<file path="config.mk">
export PLATFORM = asap7
export DESIGN_NAME = spi_mem_master
export DESIGN_NICKNAME = d
export VERILOG_FILES = /design/src/rtl/spi_mem_master.sv
export SDC_FILE = /design/constraint.sdc
export NUM_CORES = 1
export LEC_CHECK = 0
export BUFFER_PORTS_ARGS = -buffer_cell BUFx2_ASAP7_75t_R
export CORE_MARGIN = 1
export CORE_UTILIZATION = 39
export CORNER = TC
export DETAILED_ROUTE_END_ITERATION = 16
export HOLD_SLACK_MARGIN = 2.0
export PLACE_DENSITY = 0.58
export RECOVER_POWER = 100
export SLEW_MARGIN = 10
export SYNTH_ARGS = -nofsm -noshare
export SYNTH_HDL_FRONTEND = slang
export SYNTH_SLANG_ARGS = --single-unit
</file>
<file path="constraint.sdc">
# times in ps, capacitances in fF
create_clock -name CLOCK_50 -period 475 [get_ports CLOCK_50]
set_input_delay 118.75 -clock CLOCK_50 [delete_from_list [all_inputs] [get_ports CLOCK_50]]
set_output_delay 118.75 -clock CLOCK_50 [all_outputs]
set_load 1 [all_outputs]
</file>
<file path="src/rtl/spi_mem_master.sv">
// SPI mode-0 initiator for the BNN shared memory: 6-bit {rw,addr} header, then burst writes or reads of 20-bit words.
// Optional request range check enabled by defining SPI_MEM_MASTER_RANGE_CHECK_EN.
module spi_mem_master #(
    parameter int CLK_DIV   = 4,
    parameter int MEM_DEPTH = 29
) (
    input  logic        CLOCK_50,
    input  logic        iRSTn,
    input  logic        iSTART,
    input  logic        iRW,
    input  logic [4:0]  iADDR,
    input  logic [4:0]  iLEN,
    input  logic [19:0] iDATA,
    output logic        oDATA_REQ,
    output logic [19:0] oDATA,
    output logic        oDATA_VALID,
    output logic        oBUSY,
    output logic        oDONE,
    output logic        oERR,
    output logic        SCLK,
    output logic        MOSI,
    input  logic        MISO,
    output logic        CS
);

    typedef enum logic [2:0] {
        ST_IDLE, ST_SETUP, ST_HEADER, ST_TURN, ST_DATA, ST_HOLD, ST_DONE
    } state_t;

    localparam int DIV_W = $clog2(2 * CLK_DIV);
    localparam logic [DIV_W-1:0] HALF_END = DIV_W'(CLK_DIV - 1);
    localparam logic [DIV_W-1:0] HOLD_END = DIV_W'(2 * CLK_DIV - 1);

    if (CLK_DIV < 2 || MEM_DEPTH < 1 || MEM_DEPTH > 31) begin : g_param_check
        $error("spi_mem_master: unsupported CLK_DIV or MEM_DEPTH");
    end

    state_t           state_r;
    logic [DIV_W-1:0] div_r;
    logic [4:0]       bit_r;
    logic [4:0]       word_r;
    logic             rw_r;
    logic [19:0]      tx_r;
    logic [19:0]      rx_r;
    logic             rise_r;
    logic             miso_meta_r;
    logic             miso_sync_r;
    logic             sclk_r;
    logic             mosi_r;
    logic             cs_r;
    logic             busy_r;
    logic             done_r;
    logic             err_r;
    logic             req_r;
    logic             valid_r;
    logic [19:0]      data_r;

    logic             half_end_s;
    logic [19:0]      rx_next_s;
    logic             range_bad_s;

    assign half_end_s = (div_r == HALF_END);
    assign rx_next_s  = {rx_r[18:0], miso_sync_r};

`ifdef SPI_MEM_MASTER_RANGE_CHECK_EN
    assign range_bad_s = ({1'b0, iADDR} >= 6'(MEM_DEPTH)) ||
                         (({1'b0, iADDR} + {1'b0, iLEN}) > 6'(MEM_DEPTH));
`else
    assign range_bad_s = 1'b0;
`endif

    assign SCLK        = sclk_r;
    assign MOSI        = mosi_r;
    assign CS          = cs_r;
    assign oBUSY       = busy_r;
    assign oDONE       = done_r;
    assign oERR        = err_r;
    assign oDATA_REQ   = req_r;
    assign oDATA_VALID = valid_r;
    assign oDATA       = data_r;

    // Two-flop synchroniser for the responder's data line.
    always_ff @(posedge CLOCK_50) begin
        if (!iRSTn) begin
            miso_meta_r <= 1'b0;
            miso_sync_r <= 1'b0;
        end else begin
            miso_meta_r <= MISO;
            miso_sync_r <= miso_meta_r;
        end
    end

    // Transfer sequencer: divider, bit/word counters, shifters and all registered outputs.
    always_ff @(posedge CLOCK_50) begin
        if (!iRSTn) begin
            state_r <= ST_IDLE;
            div_r   <= '0;
            bit_r   <= 5'd0;
            word_r  <= 5'd0;
            rw_r    <= 1'b0;
            tx_r    <= 20'd0;
            rx_r    <= 20'd0;
            rise_r  <= 1'b0;
            sclk_r  <= 1'b0;
            mosi_r  <= 1'b0;
            cs_r    <= 1'b1;
            busy_r  <= 1'b0;
            done_r  <= 1'b0;
            err_r   <= 1'b0;
            req_r   <= 1'b0;
            valid_r <= 1'b0;
            data_r  <= 20'd0;
        end else begin
            req_r   <= 1'b0;
            valid_r <= 1'b0;
            done_r  <= 1'b0;
            err_r   <= 1'b0;
            rise_r  <= 1'b0;

            // The cycle after a rise: sample MISO and take the write word requested at that rise.
            if (rise_r) begin
                rx_r <= rx_next_s;
                if (state_r == ST_DATA && !rw_r && bit_r == 5'd0) begin
                    data_r  <= rx_next_s;
                    valid_r <= 1'b1;
                end
            end
            if (req_r) begin
                tx_r <= iDATA;
            end

            case (state_r)
                ST_IDLE: begin
                    if (iSTART) begin
                        if (range_bad_s) begin
                            err_r <= 1'b1;
                        end else begin
                            rw_r   <= iRW;
                            word_r <= iLEN;
                            bit_r  <= 5'd5;
                            div_r  <= '0;
                            busy_r <= 1'b1;
                            if (iLEN == 5'd0) begin
                                state_r <= ST_DONE;
                                done_r  <= 1'b1;
                            end else begin
                                state_r <= ST_SETUP;
                                cs_r    <= 1'b0;
                                mosi_r  <= iRW;
                                tx_r    <= {iADDR, 15'd0};
                            end
                        end
                    end
                end
                ST_SETUP: begin
                    if (half_end_s) begin
                        div_r   <= '0;
                        sclk_r  <= 1'b1;
                        rise_r  <= 1'b1;
                        state_r <= ST_HEADER;
                    end else begin
                        div_r <= div_r + DIV_W'(1);
                    end
                end
                ST_HEADER, ST_TURN, ST_DATA: begin
                    div_r <= half_end_s ? '0 : div_r + DIV_W'(1);
                    if (half_end_s && !sclk_r) begin
                        sclk_r <= 1'b1;
                        rise_r <= 1'b1;
                        if (rw_r && bit_r == 5'd0 &&
                            (state_r == ST_HEADER || (state_r == ST_DATA && word_r != 5'd1))) begin
                            req_r <= 1'b1;
                        end
                    end else if (half_end_s) begin
                        // Falling edge: present the next bit; tx_r drains to zeros after the last word.
                        sclk_r <= 1'b0;
                        mosi_r <= tx_r[19];
                        tx_r   <= {tx_r[18:0], 1'b0};
                        if (bit_r != 5'd0) begin
                            bit_r <= bit_r - 5'd1;
                        end else begin
                            bit_r <= 5'd19;
                            case (state_r)
                                ST_HEADER: state_r <= rw_r ? ST_DATA : ST_TURN;
                                ST_TURN:   state_r <= ST_DATA;
                                ST_DATA: begin
                                    word_r <= word_r - 5'd1;
                                    if (word_r == 5'd1) begin
                                        state_r <= ST_HOLD;
                                    end
                                end
                                default:   state_r <= ST_IDLE;
                            endcase
                        end
                    end
                end
                ST_HOLD: begin
                    // Covers the last bit's low phase plus the CS hold time.
                    if (div_r == HOLD_END) begin
                        div_r   <= '0;
                        cs_r    <= 1'b1;
                        done_r  <= 1'b1;
                        state_r <= ST_DONE;
                    end else begin
                        div_r <= div_r + DIV_W'(1);
                    end
                end
                ST_DONE: begin
                    busy_r  <= 1'b0;
                    state_r <= ST_IDLE;
                end
                default: begin
                    state_r <= ST_IDLE;
                end
            endcase
        end
    end

endmodule

</file>
==> Word level (Yosys, flattened, before mapping) <==
Index checks and enable logic that the tools add are counted.
{ "word_totals": {"reg_bits": 86, "out_inout_bits": 28} }
{ "op_classes": {"n_addsub": 3, "eq_ne": 20, "muxes": 56, "n_reduce_logical": 32} }
{ "ops": {"columns": ["op", "count"], "rows": [
  ["$mux W20", 5],
  ["$mux W5", 9],
  ["$pmux W20 S2", 1],
  ["$mux W3", 12],
  ["$pmux W5 S2", 2],
  ["$mux W1", 18],
  ["$pmux W3 S3", 2],
  ["$ne A2 B2 Y1 const B", 8],
  ["$eq A3 B3 Y1 const B", 4],
  ["$pmux W1 S2", 6],
  ["$pmux W3 S4", 1],
  ["$logic_not A5 Y1", 2],
  ["$reduce_and A2 Y1", 5],
  ["$sub A5 B1 Y5 const B", 2],
  ["$eq A3 B2 Y1 const B", 3],
  ["$reduce_and A4 Y1", 2],
  ["$reduce_bool A2 Y1", 4],
  ["$reduce_and A7 Y1", 1],
  ["$logic_and A1 B1 Y1", 6],
  ["$ne A3 B3 Y1 const B", 2],
  ["$reduce_and A3 Y1", 2],
  ["$reduce_and A6 Y1", 1],
  ["$eq A5 B1 Y1 const B", 1],
  ["$ne A5 B1 Y1 const B", 1],
  ["10 further kinds", 11]
]} }

==> Logic depth before layout (Yosys ltp) <==
Gate-level depths: netlist of the first run.
{ "depth": {"ltp_word": 7, "ltp_mapped": 7, "depth_no_buf": 5} }

==> Worst setup path after synthesis of the first run <==
OpenSTA, ideal clock, no wires.
{ "synth_path": {"path_kind": "in2reg", "start": "input port iLEN[4]", "end": "register tx_r[10]", "setup_time_ps": 20.3, "arrival_time_ps": 296.6, "required_ps": 454.7, "setup_slack_ps": 158.1, "stages": 5, "n_path_buf": 1, "path_cell_list": "OR5x1 -> NAND2x2 -> AND2x2 -> BUFx2 -> AO32x2"} }
{ "synth_between": {"elab_chain_cells": 4} }
{ "synth_lines": {"columns": ["element", "line_no", "text"], "rows": [
  ["start, declared", "12", "input logic [4:0] iLEN,"],
  ["$logic_not A5 Y1", "143", "if (iLEN == 5'd0) begin"],
  ["$mux W20", "143", null],
  ["$mux W20", "134", "if (iSTART) begin"],
  ["$pmux W20 S2", "132", "case (state_r)"],
  ["end signal, assigned", "129", "tx_r <= iDATA;"],
  ["end signal, assigned", "150", "tx_r <= {iADDR, 15'd0};"],
  ["end signal, assigned", "178", "tx_r <= {tx_r[18:0], 1'b0};"],
  ["end, declared", "43", "logic [19:0] tx_r;"]
]} }
No other way between the ends.
A chain may end at the register's enable or synchronous reset.

==> Worst setup path after layout of the first run <==
{ "layout_path": {"start": "register state_r[2]", "end": "register tx_r[8]"} }
{ "layout_between": {"elab_chain_cells": 3, "word_cells_on_any_way": 6, "classes_between": "3 x eq/ne; 1 x mux; 2 x reduce/logical"} }
{ "layout_lines": {"columns": ["element", "line_no", "text"], "rows": [
  ["start, declared", "38", "state_t state_r;"],
  ["start signal, assigned", "184", "ST_HEADER: state_r <= rw_r ? ST_DATA : ST_TURN;"],
  ["$eq A3 B3 Y1 / $eq A3 B2 Y1 (equally long branches)", "132", null],
  ["$reduce_or A3 Y1", "132", null],
  ["$pmux W20 S2 *", "132", null]
]} }
Mark *: on every way between the ends. The rest lies on a longest branch, timed or not.

==> results of run 1 <==
-- routing by layer --
metal,vias to the layer above,share of wire,global-route usage
M1,1767,-,-
M2,2324,0.40,0.151
M3,222,0.48,0.134
M4,55,0.077,0.0224
M5,0,0.044,0.0291
M6,0,0,0
M7,-,0,0
-- layout by cell type, fill, tap and decap left out, types with 3 or more instances in the layout --
| cell type | synthesis | layout |
|---|---|---|
| AO32x1 | 20 | 20 |
| BUFx4 | 0 | 9 |
| AND5x1 | 5 | 6 |
| DFFHQNx1 | 86 | 86 |
| BUFx3 | 0 | 5 |
| OA21x2 | 14 | 14 |
| OA211x2 | 52 | 52 |
| INVx1 | 75 | 76 |
| AND3x1 | 22 | 23 |
| AND4x1 | 8 | 8 |
| XNOR2x2 | 4 | 4 |
| BUFx4f | 0 | 3 |
| NOR2x1 | 5 | 5 |
| AO32x2 | 5 | 5 |
| OAI21x1 | 3 | 3 |
| AND2x2 | 35 | 36 |
| NAND2x1 | 51 | 53 |
| OR3x1 | 7 | 7 |
| AO21x1 | 35 | 35 |
| BUFx2 | 25 | 64 |
| AO22x1 | 4 | 4 |
-- cell usage after synthesis, types with 2 or more instances --
library cell | number | area, µm²
NAND2x1 | 51 | 4.46
OR2x2 | 2 | 0.175
AO32x1 | 20 | 2.33
AND2x2 | 35 | 3.06
AO22x1 | 4 | 0.525
NAND2x2 | 4 | 0.583
OAI21x1 | 3 | 0.350
AND5x1 | 5 | 0.583
OA21x2 | 14 | 1.43
INVx1 | 75 | 3.28
AO21x1 | 35 | 3.06
BUFx6f | 6 | 0.875
AND2x4 | 2 | 0.292
XNOR2x2 | 4 | 0.642
AND3x1 | 22 | 1.92
OR3x1 | 7 | 0.612
NOR2x1 | 5 | 0.437
AND5x2 | 2 | 0.583
DFFHQNx1 | 86 | 25.1
OA211x2 | 52 | 6.07
AO32x2 | 5 | 0.656
BUFx2 | 25 | 1.82
AND4x1 | 8 | 0.816
INVx2 | 2 | 0.117
-- final cells by class --
| type | count | area, µm² |
|---|---|---|
| clock buffers | 12 | 1.27 |
| clock inverters | 4 | 0.350 |
| fillers | 814 | 87.6 |
| inverters | 77 | 3.38 |
| multi-input cells | 289 | 29.4 |
| flip-flops and latches | 86 | 25.1 |
| well taps | 92 | 2.68 |
| tie cells | 1 | 0.0437 |
| repair buffers | 69 | 5.10 |
-- worst paths after layout --
path	startpoint	to	slack, ps	depth (start not counted)
setup / recovery	state_r[2]	tx_r[8]	67	6
hold / removal	miso_meta_r	miso_sync_r	50	1
setup reg to reg	state_r[2]	tx_r[8]	67	6
hold reg to reg	miso_meta_r	miso_sync_r	50	1
-- worst reg2reg max path, stage by stage, from the launching register on --
cell      delay (ps)
DFFHQNx1          51
BUFx2             47
INVx1             47
NAND2x1           37
NAND2x1           74
AND5x1            88
AO32x2            52
-- stage by stage --
stage	instances	total power, W	cell area [µm²]	util	setup slack, ps
floorplan	484	0.000435	61.1	-	158
global route	630	0.000586	67.3	0.435	54.7
global placement	614	0.000454	66.2	0.428	136
CTS	630	0.000575	67.9	0.438	96.0
finish	630	0.000567	67.3	0.435	66.9
detailed placement	614	0.000455	66.2	0.428	133
-- power groups by stage --
stage | sequential (W) | clock [W] | combinational (W)
4_1_cts | 0.000255 | 0.000129 | 0.000191
6_report | 0.000255 | 0.000126 | 0.000186
5_1_grt | 0.000256 | 0.000136 | 0.000194
3_5_place_dp | 0.000264 | 0 | 0.000190
3_3_place_gp | 0.000265 | 0 | 0.000190
2_1_floorplan | 0.000261 | 0 | 0.000174
-- registers in the layout, summed over array words and instances (netlist names), 3 cells and up --
| name | count |
|---|---|
| div_r | 3 |
| word_r | 5 |
| oDATA | 20 |
| state_r | 3 |
| bit_r | 5 |
| rx_r | 19 |
| tx_r | 20 |
-- cells by family (layout without fill, tap and decap cells) --
logic type | count (synthesis) | in the layout
AO/OA/AOI/OAI | 138 | 138
XOR/XNOR | 4 | 4
buffers and inverters | 108 | 162
flip-flops | 86 | 86
other | 1 | 1
AND/OR/NAND/NOR | 147 | 147
==> impl_results.md, run 1 <==
* Critical Path End Type: register
* Leak at 64.3 nW
* Max rail drop VDD at 1.79 mV
* Share of post-route cells with drive strength above 1 at 0.383
* Required time worst endpoint at 527 ps
* Sw power at 0.000186 W
* Row count at 46
* Largest net degree at the start of global routing at 42
* Initial core utilization at 0.394
* Routed Antenna Nets at 0
* DRC at 0
* Overflow left after global routing at 0
* Buf+Inv Stages, Crit Path at 2
* Core Region at 155 µm²
* Xor/xnor share of the synthesized area at 0.0105
* TNS Setup at 0 ps
* TritonCTS clock tree: done
* Ant. Diodes at 0
* Chip Height at 14.5 µm
* Die width at 14.5 µm
* Pre-antenna DRT Iters at 4
* Synth async-reset ratio at 0
* Compound-Gate Fraction of Synth Area at 0.247
* H-tree depth at 3
* Total wire length at 1160 µm
* RePlAce Congestion at 0.542
* Most frequent CP cell: NAND2x1
* Fin. max-slew vios at 0
* CP max-delay cell: AND5x1
* Final net count at 568
* Largest family of logic cells by synthesized area: compound AO/OA/AOI/OAI gates
* Clock Latency Late Sink at 65 ps
* M4 WL at 89 µm
* PwrDens at 8420 nW/µm²
* Mapped Avg Cell Area at 0.126 µm²
* Post-CTS Setup Inserts at 0
* Sequential share of power at 0.450
* Crit-path max FO at 20
* Internal power at 0.000381 W
* Die area at 211 µm²
* Via-to-Cell Ratio at 6.93
* Synthesized instance count at 484
* Seq/Total Area, Yosys at 0.410
* CTS Hold Buffers Added at 0
* Setup Skew at 4.10 ps
* Mapped Area at 61.1 µm²
* Num CTS Buffers at 9
* Final Setup Violations at 0
* Simple-gate portion of the synthesized area at 0.231
* Switching Fraction at 0.327
* Hold Violations, Final at 0
* Post-synthesis register bit count at 86
* Post-DP HPWL at 820 µm
* Number of port buffers at 61
* Count of cell types in the netlist at 34
* Hold slack at 49.5 ps
* Wire per inst at 1.84 µm
* Share of total power in the clock network at 0.222
* Worst Path Arrival at 460 ps
* CTS sink cnt at 86
* Post_cts resized at 0
* Cell family with most CP delay: simple AND/OR/NAND/NOR gates
* Logic pwr share at 0.328
* Period utilization at 0.859
* Tightest Pin Transition at 169 ps
* DR vias at 4368
* CP Launch Type: register
* First-pass GRT wire length at 1870 µm
* Synth Flop Type: DFFHQNx1
* Slew margin rel. at 0.472
* Status: finished clean
* Synth Net Count at 519
* M2 WL at 467 µm
* Drt first-iter violations at 168
* Hold/Removal Path Class: reg2reg
* Gr usage total at 0.0688
* Ys Warns at 1
* Number of global-route vias before repair at 4116
* Kind of critical path: reg2reg
* Area growth from synthesis to layout at 10.2%
* M3 wire length at 552 µm
* CP max stage delay at 85 ps
* CTS clk-pin slew, worst paths at 27 ps
* Root buffer cell: BUFx4
* Number of max-cap violations at 0
* Minimum clock period after layout at 408 ps
* Synthesized-area fraction occupied by adder cells at 0
* RSZ-0062 raised after global routing: false
* Critical path cell sequence: BUFx2 -> INVx1 -> NAND2x1 -> NAND2x1 -> AND5x1 -> AO32x2
* Io pins at 63
* Fmax at 2.45 GHz
* Clock buffer depth at 2
Note: power is estimated with default switching activity, not from simulation.
==> run 2, diff against run 1 <==
--- a/config.mk
+++ b/config.mk
@@ -9,6 +9,7 @@
 export CORE_MARGIN = 1
 export CORE_UTILIZATION = 39
 export CORNER = TC
+export CTS_CLUSTER_DIAMETER = 50
 export DETAILED_ROUTE_END_ITERATION = 16
 export HOLD_SLACK_MARGIN = 2.0
 export PLACE_DENSITY = 0.58
==> constraint.sdc (replaced) <==
# times in ps, capacitances in fF
create_clock -name CLOCK_50 -period 440 [get_ports CLOCK_50]
set_input_delay 110 -clock CLOCK_50 [delete_from_list [all_inputs] [get_ports CLOCK_50]]
set_output_delay 110 -clock CLOCK_50 [all_outputs]
set_load 1 [all_outputs]
==> run 2 against run 1 <==
Against the previous run:
- power rose by 17%
- critical endpoint is now tx_r[10]
- largest power group unchanged
- design area rose by 1.1%
- cell count unchanged
- fmax grew 10%
- clock skew is 0.052 ps lower
==> impl_results.md, run 2 (synthesis results as in run 1) <==
* Status: finished clean
* Tightest Pin Transition at 141 ps (-27.6 ps)
* CTS Hold Buffers Added at 0 (unchanged)
* Fill cells at 811 (-0.37%)
* Pre-antenna DRT Iters at 4 (unchanged)
* Post-DP HPWL at 813 µm (-0.89%)
* Final net count at 569 (+0.18%)
* Share of post-route cells with drive strength above 1 at 0.381 (-0.00186)
* Crit-path max FO at 17 (-15%)
* Hold Violations, Final at 0 (unchanged)
* Via-to-Cell Ratio at 6.84 (-1.4%)
* Required time worst endpoint at 492 ps (-34 ps)
* Critical path cell sequence: AND2x2 -> NAND2x1 -> NAND2x1 -> AND5x2 -> AO32x2
* H-tree depth at 3 (unchanged)
* Root buffer cell: BUFx4
* DR vias at 4309 (-1.4%)
* Area growth from synthesis to layout at 11.4%
* Final Setup Violations at 0 (unchanged)
* CTS sink cnt at 86 (unchanged)
* Wire per inst at 1.85 µm (+0.52%)
* Post-CTS Setup Inserts at 0 (unchanged)
* Slew margin rel. at 0.558 (+0.0864)
* First-pass GRT wire length at 1900 µm (+1.7%)
* TritonCTS clock tree: done
* Chip Height at 14.5 µm (unchanged)
* Overflow left after global routing at 0 (unchanged)
* CTS clk-pin slew, worst paths at 27 ps (about the same)
* Hold/Removal Path Class: reg2reg
* Kind of critical path: reg2reg
* Leak at 65.7 nW (+2.2%)
* Final non-filler cell area at 68.1 µm² (+1.1%)
* PwrDens at 9710 nW/µm² (+15%)
* RSZ-0062 raised after global routing: false
* Clock Latency Late Sink at 65 ps (about the same)
* Cell family with most CP delay: simple AND/OR/NAND/NOR gates
* Total wire length at 1170 µm (+0.52%)
* Area of the multi-input gates at 29.3 µm² (-0.25%)
* Drt first-iter violations at 110 (-35%)
* Core Util, Final at 0.439 (+0.00480)
* CP max stage delay at 89 ps (+5 ps)
* Buf+Inv Stages, Crit Path at 0 (-2)
* Row count at 46 (unchanged)
* Commonest non-fill, non-tap cell in the layout: DFFHQNx1
* Pre-CTS setup slack at 108 ps (-24.8 ps)
* Sequential Area at 25.1 µm² (unchanged)
* Die area at 211 µm² (unchanged)
* Final worst slack at 70.1 ps (+3.21 ps)
* TNS Setup at 0 ps (unchanged)
* Clock buffer depth at 2 (unchanged)
* Max rail drop VDD at 2.01 mV (+12%)
* RePlAce Congestion at 0.538 (-0.68%)
* Minimum clock period after layout at 370 ps (-38.2 ps)
* Critical Path End Type: register
* Fmax at 2.70 GHz (+10%)
* Most frequent CP cell: NAND2x1
* DRC at 0 (unchanged)
* Setup Skew at 4.04 ps (-0.0516 ps)
* Largest net degree at the start of global routing at 42 (unchanged)
* Io pins at 63 (unchanged)
* Ant. Diodes at 0 (unchanged)
* Initial core utilization at 0.394 (unchanged)
* Core Region at 155 µm² (unchanged)
* Commonest cells after routing, fill and taps aside: DFFHQNx1, INVx1, BUFx2
* Die width at 14.5 µm (unchanged)
* Number of global-route vias before repair at 4045 (-1.7%)
* Num CTS Buffers at 9 (unchanged)
* Post-place instance area at 66.3 µm² (+0.13%)
* CP Launch Type: register
* CP max-delay cell: DFFHQNx1
* Number of port buffers at 61 (unchanged)
* Overall Power at 0.000661 W (+17%)
* Worst Path Arrival at 422 ps (-38 ps)
* Fin. max-slew vios at 0 (unchanged)
* Gr usage total at 0.0690 (+0.000226)
* Number of max-cap violations at 0 (unchanged)
* Period utilization at 0.841 (-0.0185)
* Post_cts resized at 0 (unchanged)
* Routed Antenna Nets at 0 (unchanged)
## run 2: cell count changes in the layout (fill, tap and decap cells not counted), moves of 2 or more
| cell | before | now |
|---|---|---|
| BUFx2 | 64 | 66 |
| BUFx24 | 0 | 2 |
| BUFx10 | 0 | 2 |
| BUFx4f | 3 | 0 |
## run 2: per-stage QoR
| stage | hold slack [ps] | std cells |
|---|---|---|
| after floorplan | 48.8 | 484 |
| final | 47.5 | 630 |
| after global routing | 50.7 | 630 |
| after CTS | 47.6 | 630 |
| after detailed placement | 50.7 | 615 |
| after global placement | 50.3 | 615 |
## run 2: layer usage
layer | wire length [µm] | GRT usage
M2 | 484 | 0.159
M5 | 61 | 0.0315
M4 | 77 | 0.0206
M3 | 542 | 0.128
M6 | 0 | 0
M7 | 0 | 0
## run 2: final timing paths
kind	cells after the start	slack, ps	startpoint	end
max	5	70	state_r[0]	tx_r[10]
min	1	47	miso_meta_r	miso_sync_r
max reg2reg	5	70	state_r[0]	tx_r[10]
min reg2reg	1	47	miso_meta_r	miso_sync_r
## run 2: where the power goes
part	switching, W	total (W)	internal, W	leakage (nW)
registers	0.0000180	0.000276	0.000258	18.9
clock network	0.0000833	0.000187	0.000103	3.33
logic	0.000101	0.000198	0.0000970	43.4
## run 2: area by class of cell
cell class,count,area share
well taps,92,0.0394
repair buffers,70,0.0758
clock buffers,13,0.0323
clock inverters,2,0.00257
tie cells,1,0.000643
flip-flops and latches,86,0.368
multi-input cells,289,0.431
inverters,77,0.0497
==> run 3, diff against run 2 <==
--- a/config.mk
+++ b/config.mk
@@ -12,7 +12,7 @@
 export CTS_CLUSTER_DIAMETER = 50
 export DETAILED_ROUTE_END_ITERATION = 16
 export HOLD_SLACK_MARGIN = 2.0
-export PLACE_DENSITY = 0.58
+export PLACE_DENSITY = 0.61
 export RECOVER_POWER = 100
 export SLEW_MARGIN = 10
 export SYNTH_ARGS = -nofsm -noshare
==> constraint.sdc (replaced) <==
# times in ps, capacitances in fF
create_clock -name CLOCK_50 -period 340 [get_ports CLOCK_50]
set_input_delay 85 -clock CLOCK_50 [delete_from_list [all_inputs] [get_ports CLOCK_50]]
set_output_delay 85 -clock CLOCK_50 [all_outputs]
set_load 1 [all_outputs]
==> run 3 against run 2 <==
Against the previous run:
- sequential cell count unchanged
- global-route usage rose by 0.054 points
- highest routed layer unchanged
- die area did not move
==> impl_results.md, run 3 (synthesis results as in run 1) <==
* Num CTS Buffers at 9 (unchanged)
* Drt first-iter violations at 150 (+36%)
* Commonest cells after routing, fill and taps aside: DFFHQNx1, INVx1, BUFx2
* Tightest Pin Transition at 123 ps (-18.4 ps)
* Clock Latency Late Sink at 66 ps (about the same)
* CTS clk-pin slew, worst paths at 29 ps (+2 ps)
* PwrDens at 12700 nW/µm² (+31%)
* Commonest non-fill, non-tap cell in the layout: DFFHQNx1
* Share of post-route cells with drive strength above 1 at 0.392 (+0.0105)
* Number of max-cap violations at 0 (unchanged)
* DR vias at 4430 (+2.8%)
* Gr usage total at 0.0695 (+0.000539)
* DRC at 0 (unchanged)
* Post-DP HPWL at 846 µm (+4.1%)
* TritonCTS clock tree: done
* Fmax at 3.25 GHz (+20%)
* Slew margin rel. at 0.616 (+0.0575)
* Max rail drop VDD at 3.06 mV (+52%)
* Pre-antenna DRT Iters at 4 (unchanged)
* Overflow left after global routing at 0 (unchanged)
* TNS Setup at 0 ps (unchanged)
* Initial core utilization at 0.394 (unchanged)
* Final Setup Violations at 0 (unchanged)
* Dpl cells at 620 (+0.81%)
* Worst Hold Depth at 2 (+1)
* Worst Min Path Start: MISO
* Kind of critical path: reg2reg
* CP Launch Type: register
* Setup Skew at 4.44 ps (+0.397 ps)
* Wire per inst at 1.85 µm (about the same)
* Ant. Diodes at 0 (unchanged)
* Number of port buffers at 61 (unchanged)
* CP max stage delay at 75 ps (-15 ps)
* Period utilization at 0.904 (+0.0634)
* Worst reg2reg path depth at 6 (+1)
* CTS sink cnt at 86 (unchanged)
* Leak at 67.6 nW (+2.9%)
* Crit-path max FO at 10 (-7)
* Hold/Removal Path Class: in2reg
* Root buffer cell: BUFx4
* Status: finished clean
* Most frequent CP cell: AND2x4
* Die area at 211 µm² (unchanged)
* RR Startpoint: state_r[1]
* Io pins at 63 (unchanged)
* First-pass GRT wire length at 1890 µm (-0.26%)
* Final net count at 574 (+0.88%)
* Routed Antenna Nets at 0 (unchanged)
* Largest net degree at the start of global routing at 36 (-14%)
* H-tree depth at 3 (unchanged)
* Worst Path Arrival at 370 ps (-52 ps)
* Number of global-route vias before repair at 4101 (+1.4%)
* Core Util, Final at 0.449 (+0.00913)
* Hold Violations, Final at 0 (unchanged)
* Required time worst endpoint at 402 ps (-90 ps)
* Crit path from: state_r[1]
* Core Region at 155 µm² (unchanged)
* Total wire length at 1180 µm (+1.0%)
* Die width at 14.5 µm (unchanged)
* RSZ-0062 raised after global routing: false
* Finished Layout Cells at 636 (+0.95%)
* Overall Power at 0.000884 W (+34%)
* Clock buffer depth at 2 (unchanged)
* RePlAce Congestion at 0.529 (-1.7%)
* Via-to-Cell Ratio at 6.97 (+1.8%)
* Critical Path End Type: register
* Critical path cell sequence: AND2x4 -> AND2x4 -> AND4x1 -> BUFx2 -> NAND2x1 -> OA211x2
* Chip Height at 14.5 µm (unchanged)
* Fin. max-slew vios at 0 (unchanged)
* Row count at 46 (unchanged)
* Minimum clock period after layout at 307 ps (-62.5 ps)
* Post-CTS Setup Inserts at 0 (unchanged)
* CP max-delay cell: AND4x1
* CTS Hold Buffers Added at 0 (unchanged)
* Area growth from synthesis to layout at 13.7%
* Post_cts resized at 0 (unchanged)
==> run 3: worst max-delay path: cells and delay by family (launching register included) <==
kind	cells	cell delay (ps)
flip-flops	1	71
AO/OA/AOI/OAI	1	35
AND/OR/NAND/NOR	4	148
buffers and inverters	1	47
==> run 3: path summary, 6_finish.rpt <==
| path | to | slack (ps) |
|---|---|---|
| worst max-delay path | oDATA[15] | 33 |
| worst min-delay path | miso_meta_r | 35 |
| worst max register to register | oDATA[15] | 33 |
| worst min register to register | miso_sync_r | 49 |
==> run 3: power by group <==
part	internal (W)	switching, W
Sequential	0.000334	0.0000196
Clock	0.000143	0.000118
Combinational	0.000131	0.000138
Total	0.000608	0.000275
==> run 3: layer usage <==
metal  wire length, µm  track usage  part of all wire  up-vias
M7                   0            0                 0        -
M6                   0            0                 0        0
M5                  50       0.0252             0.042        0
M4                  93       0.0240             0.079       59
M3                 586        0.140              0.50      237
M2                 446        0.149              0.38     2355
M1                   -            -                 -     1779
==> run 3: cell type report <==
| type | instances | area, µm² |
|---|---|---|
| fill | 801 | 85.4 |
| multi-input combinational | 289 | 29.6 |
| sequential | 86 | 25.1 |
| timing repair buffer | 75 | 5.66 |
| inverter | 77 | 3.38 |
| tap | 92 | 2.68 |
| clock buffer | 12 | 2.23 |
| clock inverter | 4 | 0.831 |
| tie | 1 | 0.0437 |
==> run 3: stage by stage <==
stage,area [µm²],hold slack (ps),setup slack [ps]
after floorplan,61.1,48.8,56.8
after global placement,66.9,49.9,30.5
after detailed placement,66.9,49.4,28.6
after CTS,70.0,33.9,53.9
after global routing,69.5,31.4,23.3
final,69.5,34.9,32.6
